**config.mk**
```make
export PLATFORM = ihp-sg13g2
export DESIGN_NAME = mem_wb_writeback_flat
export DESIGN_NICKNAME = d
export VERILOG_FILES = /design/src/rtl/mem_wb_if.sv /design/src/rtl/mem_wb_writeback.sv /design/src/flat_wrapper.sv
export SDC_FILE = /design/constraint.sdc
export NUM_CORES = 1
export LEC_CHECK = 0
export BUFFER_PORTS_ARGS = -buffer_cell sg13g2_buf_1
export CELL_PAD_IN_SITES_DETAIL_PLACEMENT = 0
export CELL_PAD_IN_SITES_GLOBAL_PLACEMENT = 1
export CORE_ASPECT_RATIO = 1.1
export CORE_MARGIN = 17
export CORE_UTILIZATION = 39
export DETAILED_ROUTE_END_ITERATION = 10
export GPL_TIMING_DRIVEN = 0
export HOLD_SLACK_MARGIN = 0.15
export PLACE_DENSITY_LB_ADDON = 0.1
export SYNTH_ARGS = -nofsm -noshare
export SYNTH_HDL_FRONTEND = slang
export SYNTH_SLANG_ARGS = --single-unit
```
**constraint.sdc**
```tcl
create_clock -name clk -period 1.8 [get_ports clk]
set_input_delay 0.18 -clock clk [delete_from_list [all_inputs] [get_ports clk]]
set_output_delay 0.18 -clock clk [all_outputs]
set_load 0.05 [all_outputs]
```
**src/rtl/mem_wb_if.sv**
```systemverilog
// MEM-to-writeback result handshake. A result transfers on a posedge where
// in_valid and in_ready are both 1; in_valid/payload must hold while in_ready=0.
interface mem_wb_if;
  logic        in_valid;
  logic        in_ready;
  logic        in_regwrite;
  logic        in_memtoreg;
  logic        in_link;
  logic [4:0]  in_rd;
  logic [31:0] in_alu_result;
  logic [31:0] in_mem_data;
  logic [31:0] in_pc_plus4;

  modport master (
    output in_valid, in_regwrite, in_memtoreg, in_link, in_rd,
           in_alu_result, in_mem_data, in_pc_plus4,
    input  in_ready
  );

  modport slave (
    input  in_valid, in_regwrite, in_memtoreg, in_link, in_rd,
           in_alu_result, in_mem_data, in_pc_plus4,
    output in_ready
  );
endinterface

```
**src/rtl/mem_wb_writeback.sv**
```systemverilog
// Writeback stage: 2-entry result FIFO draining into the register file, with
// decode-stage busy/forwarding lookup over the queued (not yet issued) writes.
module mem_wb_writeback (
  input  logic        clk,
  input  logic        rst_n,
  mem_wb_if.slave     mem,
  input  logic        wb_hold,
  output logic        regwrite,
  output logic [4:0]  addr_write_reg,
  output logic [31:0] write_data,
  input  logic [4:0]  query_addr_1,
  input  logic [4:0]  query_addr_2,
  output logic        busy_1,
  output logic        busy_2,
  output logic [31:0] fwd_data_1,
  output logic [31:0] fwd_data_2,
  output logic [31:0] wb_count,
  output logic [1:0]  occupancy
);

  logic        we_q   [2];
  logic [4:0]  rd_q   [2];
  logic [31:0] data_q [2];

  logic [1:0]  count;
  logic        wr_ptr;
  logic        rd_ptr;

  logic        accept;
  logic        pop;
  logic        sel_we;
  logic [31:0] sel_data;

  logic        live [2];
  logic        young;
  logic        old;

  assign occupancy = count;
  assign mem.in_ready = rst_n && (count != 2'd2);
  assign accept = mem.in_valid && mem.in_ready;
  // Pop decision uses registered occupancy, so a fresh accept into an empty
  // queue always waits one edge before draining.
  assign pop = (count != 2'd0) && !wb_hold;

  always_comb begin
    sel_data = mem.in_alu_result;
    if (mem.in_link)
      sel_data = mem.in_pc_plus4;
    else if (mem.in_memtoreg)
      sel_data = mem.in_mem_data;
  end

  assign sel_we = mem.in_regwrite && (mem.in_rd != 5'd0);

  function automatic logic hit(input logic [4:0] q, input logic slot_live,
                               input logic slot_we, input logic [4:0] slot_rd);
    return slot_live && slot_we && (slot_rd == q) && (q != 5'd0);
  endfunction

  always_comb begin
    live[0] = (count == 2'd2) || ((count == 2'd1) && (rd_ptr == 1'b0));
    live[1] = (count == 2'd2) || ((count == 2'd1) && (rd_ptr == 1'b1));
    old     = rd_ptr;
    young   = (count == 2'd2) ? ~rd_ptr : rd_ptr;
  end

  // Youngest matching entry wins; the output register is excluded because the
  // register file will already hold its value by the time decode reads it.
  always_comb begin
    busy_1     = 1'b0;
    fwd_data_1 = 32'd0;
    busy_2     = 1'b0;
    fwd_data_2 = 32'd0;
    if (rst_n) begin
      if (hit(query_addr_1, live[young], we_q[young], rd_q[young])) begin
        busy_1     = 1'b1;
        fwd_data_1 = data_q[young];
      end else if (hit(query_addr_1, live[old], we_q[old], rd_q[old])) begin
        busy_1     = 1'b1;
        fwd_data_1 = data_q[old];
      end
      if (hit(query_addr_2, live[young], we_q[young], rd_q[young])) begin
        busy_2     = 1'b1;
        fwd_data_2 = data_q[young];
      end else if (hit(query_addr_2, live[old], we_q[old], rd_q[old])) begin
        busy_2     = 1'b1;
        fwd_data_2 = data_q[old];
      end
    end
  end

  always_ff @(posedge clk) begin
    if (accept) begin
      we_q[wr_ptr]   <= sel_we;
      rd_q[wr_ptr]   <= mem.in_rd;
      data_q[wr_ptr] <= sel_data;
    end
  end

  always_ff @(posedge clk) begin
    if (!rst_n) begin
      count          <= 2'd0;
      wr_ptr         <= 1'b0;
      rd_ptr         <= 1'b0;
      regwrite       <= 1'b0;
      addr_write_reg <= 5'd0;
      write_data     <= 32'd0;
      wb_count       <= 32'd0;
    end else begin
      if (accept)
        wr_ptr <= ~wr_ptr;
      if (pop) begin
        rd_ptr         <= ~rd_ptr;
        regwrite       <= we_q[rd_ptr];
        addr_write_reg <= rd_q[rd_ptr];
        write_data     <= data_q[rd_ptr];
        if (we_q[rd_ptr])
          wb_count <= wb_count + 32'd1;
      end else begin
        regwrite <= 1'b0;
      end
      case ({accept, pop})
        2'b10:   count <= count + 2'd1;
        2'b01:   count <= count - 2'd1;
        default: count <= count;
      endcase
    end
  end

endmodule

```
**src/flat_wrapper.sv**
```systemverilog
// flat-port wrapper written by rule: the top's interface ports become plain ports
module mem_wb_writeback_flat 
  (clk, rst_n, wb_hold, regwrite, addr_write_reg, write_data, query_addr_1, query_addr_2, busy_1, busy_2, fwd_data_1, fwd_data_2, wb_count, occupancy, mem_in_valid, mem_in_regwrite, mem_in_memtoreg, mem_in_link, mem_in_rd, mem_in_alu_result, mem_in_mem_data, mem_in_pc_plus4, mem_in_ready);
  mem_wb_if mem_i ();
  input  logic clk;
  input  logic rst_n;
  input  logic wb_hold;
  output logic regwrite;
  output logic [4:0] addr_write_reg;
  output logic [31:0] write_data;
  input  logic [4:0] query_addr_1;
  input  logic [4:0] query_addr_2;
  output logic busy_1;
  output logic busy_2;
  output logic [31:0] fwd_data_1;
  output logic [31:0] fwd_data_2;
  output logic [31:0] wb_count;
  output logic [1:0] occupancy;
  input wire logic [$bits(mem_i.in_valid)-1:0] mem_in_valid;
  input wire logic [$bits(mem_i.in_regwrite)-1:0] mem_in_regwrite;
  input wire logic [$bits(mem_i.in_memtoreg)-1:0] mem_in_memtoreg;
  input wire logic [$bits(mem_i.in_link)-1:0] mem_in_link;
  input wire logic [$bits(mem_i.in_rd)-1:0] mem_in_rd;
  input wire logic [$bits(mem_i.in_alu_result)-1:0] mem_in_alu_result;
  input wire logic [$bits(mem_i.in_mem_data)-1:0] mem_in_mem_data;
  input wire logic [$bits(mem_i.in_pc_plus4)-1:0] mem_in_pc_plus4;
  output wire logic [$bits(mem_i.in_ready)-1:0] mem_in_ready;
  assign mem_i.in_valid = mem_in_valid;
  assign mem_i.in_regwrite = mem_in_regwrite;
  assign mem_i.in_memtoreg = mem_in_memtoreg;
  assign mem_i.in_link = mem_in_link;
  assign mem_i.in_rd = mem_in_rd;
  assign mem_i.in_alu_result = mem_in_alu_result;
  assign mem_i.in_mem_data = mem_in_mem_data;
  assign mem_i.in_pc_plus4 = mem_in_pc_plus4;
  assign mem_in_ready = mem_i.in_ready;
  mem_wb_writeback u_core (.clk(clk), .rst_n(rst_n), .mem(mem_i), .wb_hold(wb_hold), .regwrite(regwrite), .addr_write_reg(addr_write_reg), .write_data(write_data), .query_addr_1(query_addr_1), .query_addr_2(query_addr_2), .busy_1(busy_1), .busy_2(busy_2), .fwd_data_1(fwd_data_1), .fwd_data_2(fwd_data_2), .wb_count(wb_count), .occupancy(occupancy));
endmodule
```
==> impl_metrics.py, run 1 <==
metrics = {
    "critical_path": {
        "critPathSlowestCell": "mux2_2",
        "slowest_delay_ns": 0.25,
        "crit_top_cell": "buf_16",
        "worst_setup_path_start_kind": "flip-flop",
        "cp.arrival_ns": 2.32,
        "path_max_fanout": 8,
        "cp_cell_sequence": "nand2b_2 > xnor2_1 > mux2_2 > xor2_1 > nor4_2 > mux2_2 > buf_16 > buf_16 > buf_16 > mux2_1 > and2_2 > buf_8",
        "worst-setup-path-type": "reg2out",
        "cp.required_ns": 1.62,
        "critical_path.startpoint": "u_core.occupancy[0]",
        "crit_path_end_kind": "output port",
        "r2r-start": "u_core.occupancy[0]",
    },
    "final_layout": {
        "layoutNonFillerInstCount": 1627,
        "area_growth_pct": 50.1,
        "fill_cells": 2232,
        "largest_register": "u_core.data_q",
        "antennaDiodeCount": 0,
        "largestRegisters": "u_core.data_q: 64 flops, u_core.wb_count: 32 flops, u_core.write_data: 32 flops",
        "regArea_sq_um": 7400,
        "final_common_cell": "buf_1",
        "final_cell_mix": "313 x buf_1, 188 x nand2_1, 151 x tiehi",
        "largest_reg_flops": 64,
        "layout-drive-gt1-share_pct": 15.7,
        "utilization_pct": 59.6,
        "nets": 1737,
        "multi_input_area_sq_um": 8120,
    },
    "sta": {
        "finalCritPeriodShare_pct": 139,
        "rsz0062_at_grt": "yes",
        "setup_violations": 66,
        "drv_fanout": 1,
        "fin_ws_ns": -0.699,
        "finClkSkew_ns": 0.00385,
        "relSlewSlack_pct": 88.8,
        "fmax_mhz": 400,
        "worstMarginPinSlew_ns": 0.281,
        "hold_viol_final": 0,
        "finalCriticalPeriod_ns": 2.50,
        "drv_slew": 0,
    },
    "global_routing": {
        "grt_pass1_wl_um": 66200,
        "track_usage_pct": 10.2,
        "grt_start_max_net_pins": 17,
        "grt_pass1_vias": 9090,
        "grt_remaining_overflow": 0,
        "grt_antenna_before_repair": 0,
    },
    "route": {
        "dr_total_vias": 8578,
        "final_antenna_net_count": 0,
        "highest_layer": "Metal4",
        "metal2Wirelength_um": 24700,
        "drt_first_pass_iters": 5,
        "vias_per_cell": 5.27,
        "finalWirelength_um": 44400,
        "wl_metal4_um": 874,
        "drt-wirelength-per-cell_um": 27.3,
        "first_iter_violations": 420,
        "route.metal3.wl_um": 18900,
        "route.detailed.drc": 0,
    },
    "place": {
        "pre_cts_ws_ns": -0.802,
        "placed_cells": 1461,
        "io_buffers": 252,
        "hpwl_um": 34500,
        "gp_congestion": 0.556,
    },
    "cts": {
        "cts.sinks": 151,
        "clock_latency_ns": 0.37,
        "cts-buffers-inserted": 49,
        "path_clk_slew_ns": 0.03,
        "clockBufferDepth": 3,
        "cts_tree": "done",
        "cts_htree_levels": 5,
        "cts.root.buffer_cell": "buf_8",
    },
    "worst_hold_path": {
        "hold_class": "in2reg",
        "holdCritStartpoint": "mem_in_alu_result[11]",
    },
    "pwr": {
        "irDropWorstVdd_v": 0.0440,
        "p_comb_share_pct": 15.8,
        "p_int_mw": 8.78,
        "p_switching_mw": 2.31,
        "pwr-share-clk_pct": 34.9,
        "pwr_density_cell_nw_per_um2": 451,
        "p_sw_share_pct": 20.8,
        "p_seq_share_pct": 49.3,
        "p_leak_nw": 1250,
        "power_mw": 11.1,
    },
    "run_status": {
        "outcome": "complete, but fails checks",
        "violations": "max-fanout violations, negative setup slack",
    },
    "logic_synthesis": {
        "synth_comb_area_leader": "simple AND/OR/NAND/NOR gates",
        "ys_types": 34,
        "yosys.area_share.xor_xnor_pct": 4.34,
        "synth.avg_cell_area_sq_um": 16.4,
        "synthesis.area_sq_um": 16400,
        "yosysSeqAreaShare_pct": 45.2,
        "yosysWarnings": 1,
        "synthMuxAreaShare_pct": 13.1,
        "yosysTopAreaCellShare_pct": 45.2,
        "syn_inst": 998,
        "synth_compound_area_share_pct": 10.9,
        "synth_area_leader_cell": "dfrbpq_1",
        "synth_simple_gate_area_share_pct": 20.1,
        "netlist_top_cells_area": "dfrbpq_1 45%, mux2_1 13%, nand2_1 8.4%",
        "synth_seq_cells": 151,
    },
    "floorplan": {
        "chipHeight_um": 249,
        "taps": 0,
        "core-area_sq_um": 41300,
        "num_io_pins": 257,
        "initial_core_util_pct": 39.7,
        "dieArea_sq_um": 57100,
        "rows": 56,
        "dieWidth_um": 229,
    },
    "job": {
        "maxCapViolations": 0,
    },
}
## area by class of cell
cell class	count	share of cell area [%]
clock buffers	50	6.15
plain buffers	71	3.88
multi-input cells	759	33.1
inverters	11	0.273
flip-flops and latches	151	30.1
tie cells	151	4.46
repair buffers	425	21.8
clock inverters	9	0.199
## power groups by stage
stage / Combinational [mW] / Sequential (mW) / Clock [mW]
after global placement: 1.45 / 5.48 / 0
after detailed placement: 1.51 / 5.50 / 0
after floorplan: 1.06 / 5.49 / 0
final: 1.75 / 5.47 / 3.87
after CTS: 1.72 / 5.46 / 3.90
after global routing: 1.92 / 5.51 / 4.06
## worst max-delay path: cells and delay by family, from the launching register on
| family | cells | cell delay (ns) |
|---|---|---|
| multiplexers | 3 | 0.65 |
| AND/OR/NAND/NOR | 3 | 0.48 |
| buffers and inverters | 4 | 0.33 |
| flip-flops | 1 | 0.18 |
| XOR/XNOR | 2 | 0.30 |
## synth_stat cells
cell	number
nand2_1	189
dfrbpq_1	151
mux2_1	113
a21oi_1	111
o21ai_1	76
and2_1	75
buf_1	54
nor2_1	41
nand2b_1	38
xnor2_1	30
xor2_1	19
nand3_1	15
inv_1	10
nand4_1	10
buf_16	8
buf_2	7
a21o_1	5
buf_8	5
mux2_2	5
nor2b_1	5
nor4_1	5
nor3_1	4
or2_1	3
or3_1	3
a22oi_1	2
and4_1	2
buf_4	2
nand3b_1	2
nor4_2	2
or4_1	2
and3_1	1
inv_2	1
nand2b_2	1
tiehi	1
## metrics by stage
step,hold slack [ns],setup TNS (ns),area (sq um)
finish,0.154,-40.26,24600
global route,0.166,-50.01,24600
CTS,0.150,-43.39,24200
detailed placement,0.285,-46.49,19800
global placement,0.282,-32.39,19400
floorplan,0.281,-12.60,17600
## logic make-up after synthesis
family / after synthesis
other: 1
AO/OA/AOI/OAI: 194
AND/OR/NAND/NOR: 398
buffers and inverters: 87
flip-flops: 151
XOR/XNOR: 49
multiplexers: 118
## final timing paths
path,endpoint,slack [ns],cells past startpoint
max,fwd_data_2[7],-0.70,12
min,u_core.data_q[1][11],0.15,5
max reg2reg,u_core.wb_count[31],0.12,12
min reg2reg,u_core.write_data[13],0.29,2
## timing repair
action                                  4_1_cts  5_1_grt
gates resized for setup                     263       38
hold buffers                                 69        0
pin swaps                                    25       31
setup buffers                                52       26
endpoints found under the hold margin        84        0
endpoints found under the setup margin       75      110
## metal layers
metal	GRT usage, %	vias up
Metal2	26.0	3881
Metal5	0	-
Metal4	0.0528	0
Metal1	-	4571
Metal3	15.8	126
(Power assumes the default switching activity.)
==> run 2: changes to the inputs <==
Settings changed: HOLD_SLACK_MARGIN 0.15 to 0.06, SKIP_CTS_REPAIR_TIMING set to 1.
Clock period 1.8 ns to 2.1 ns, I/O delays scaled along.
==> impl_metrics.py, run 2 (synthesis results as in run 1) <==
metrics = {
    "run_status": {
        "outcome": "complete, but fails checks",
        "violations": "max-fanout violations, negative setup slack",
    },
    "final_layout": {
        "area_growth_pct": 40.9,
        "largest_register": "u_core.data_q",
        "fill_cells": 2345,
        "largest_reg_flops": 64,
        "final_common_cell": "buf_1",
        "nets": 1647,
        "final_cell_mix": "294 x buf_1, 189 x nand2_1, 151 x tiehi",
        "layout-drive-gt1-share_pct": 13.9,
        "antennaDiodeCount": 0,
        "largestRegisters": "u_core.data_q: 64 flops, u_core.wb_count: 32 flops, u_core.write_data: 32 flops",
        "design_area_sq_um": 23100,
    },
    "pwr": {
        "pwr_density_cell_nw_per_um2": 405,
        "p_leak_nw": 1300,
        "irDropWorstVdd_v": 0.00726,
    },
    "global_routing": {
        "grt_remaining_overflow": 0,
        "grt_pass1_vias": 8639,
        "grt_start_max_net_pins": 17,
        "track_usage_pct": 9.68,
        "grt_antenna_before_repair": 0,
        "grt_pass1_wl_um": 62700,
    },
    "route": {
        "vias_per_cell": 5.33,
        "finalWirelength_um": 42700,
        "dr_total_vias": 8188,
        "route.detailed.drc": 0,
        "first_iter_violations": 425,
        "drt_first_pass_iters": 4,
        "final_antenna_net_count": 0,
        "drt-wirelength-per-cell_um": 27.8,
    },
    "critical_path": {
        "crit_top_cell": "buf_16",
        "cp.required_ns": 1.89,
        "path_max_fanout": 8,
        "worst_setup_path_start_kind": "flip-flop",
        "worst-setup-path-type": "reg2out",
        "crit_path_end_kind": "output port",
        "cp_cell_sequence": "nand2b_2 > buf_8 > xnor2_1 > mux2_2 > xor2_1 > nor4_2 > mux2_2 > buf_16 > buf_16 > buf_16 > mux2_1 > and2_2 > buf_8",
        "critPathSlowestCell": "mux2_2",
        "slowest_delay_ns": 0.25,
        "crit_end": "fwd_data_2[4]",
        "worstReg2RegEnd": "u_core.wb_count[31]",
        "critical_path.startpoint": "u_core.occupancy[0]",
        "crit_buf_inv": 5,
        "r2r_setup_slack_ns": 0.32,
        "r2r_cells": 11,
        "cp.arrival_ns": 2.33,
        "crit_cells": 13,
        "crit_family": "multiplexers",
    },
    "job": {
        "maxCapViolations": 0,
    },
    "cts": {
        "cts.root.buffer_cell": "buf_8",
        "clock_latency_ns": 0.37,
        "clockBufferDepth": 3,
        "path_clk_slew_ns": 0.03,
        "cts.sinks": 151,
        "cts_tree": "done",
        "cts_htree_levels": 5,
        "cts-buffers-inserted": 49,
    },
    "sta": {
        "fin_ws_ns": -0.441,
        "finClkSkew_ns": 0.00550,
        "worstMarginPinSlew_ns": 0.426,
        "drv_slew": 0,
        "rsz0062_at_grt": "yes",
        "hold_viol_final": 0,
        "tns_ns": -25.01,
        "finalCritPeriodShare_pct": 121,
        "setup_violations": 66,
        "drv_fanout": 1,
        "finalCriticalPeriod_ns": 2.54,
        "fmax_mhz": 394,
        "relSlewSlack_pct": 83.0,
    },
    "floorplan": {
        "chipHeight_um": 249,
        "dieWidth_um": 229,
        "rows": 56,
        "initial_core_util_pct": 39.7,
        "num_io_pins": 257,
        "core-area_sq_um": 41300,
        "taps": 0,
        "dieArea_sq_um": 57100,
    },
    "place": {
        "gp_congestion": 0.571,
        "place_area_sq_um": 19800,
        "io_buffers": 252,
        "hpwl_um": 34400,
    },
    "worst_hold_path": {
        "hold_class": "in2reg",
    },
}
-- run 2: layout make-up --
class / instances / area [sq um] / share of cell area, %
buffer: 74 / 954 / 4.14
clock buffer: 49 / 1500 / 6.52
clock inverter: 9 / 49.0 / 0.212
inverter: 11 / 67.1 / 0.291
multi-input combinational: 759 / 8040 / 34.9
sequential: 151 / 7400 / 32.1
tie: 151 / 1100 / 4.75
timing repair buffer: 332 / 3960 / 17.1
-- run 2: worst min-delay path by stage --
stage | from | end | slack (ns) | cells after the start
3_5_place_dp | u_core.write_data[13] | u_core.write_data[13] | 0.29 | 2
3_3_place_gp | u_core.write_data[17] | u_core.write_data[17] | 0.28 | 2
2_1_floorplan | u_core.data_q[0][0] | u_core.data_q[0][0] | 0.28 | 2
5_1_grt | mem_in_regwrite | u_core.we_q[0] | 0.07 | 3
6_report | mem_in_regwrite | u_core.we_q[0] | 0.06 | 3
4_1_cts | mem_in_rd[1] | u_core.rd_q[0][1] | 0.03 | 2
-- run 2: routing by layer --
layer | track usage, % | wire length, um
Metal2 | 23.9 | 23100
Metal3 | 15.3 | 18500
Metal4 | 0.423 | 1080
Metal5 | 0 | 0
-- run 2: tightest hold or removal path, stage by stage --
cell and delay, ns:
buf_1 0.05, o21ai_1 0.07, o21ai_1 0.06
-- run 2: where the power goes --
| part | internal, mW | switching (mW) | total (mW) |
|---|---|---|---|
| combinational | 0.698 | 0.672 | 1.37 |
| clock | 2.27 | 1.01 | 3.28 |
| sequential | 4.45 | 0.239 | 4.68 |
-- run 2: stage by stage --
stage          instances  total power [mW]  hold WS [ns]  setup WS, ns  util, %
6_report            1536              9.34        0.0577        -0.441     55.9
5_1_grt             1536              9.70        0.0688        -0.595     55.9
4_1_cts             1519              9.30        0.0343        -0.944     51.7
3_5_place_dp        1461              6.00         0.285        -0.519     48.0
3_3_place_gp        1400              5.95         0.280        -0.310     46.9
2_1_floorplan       1148              5.62         0.281        0.0156        -
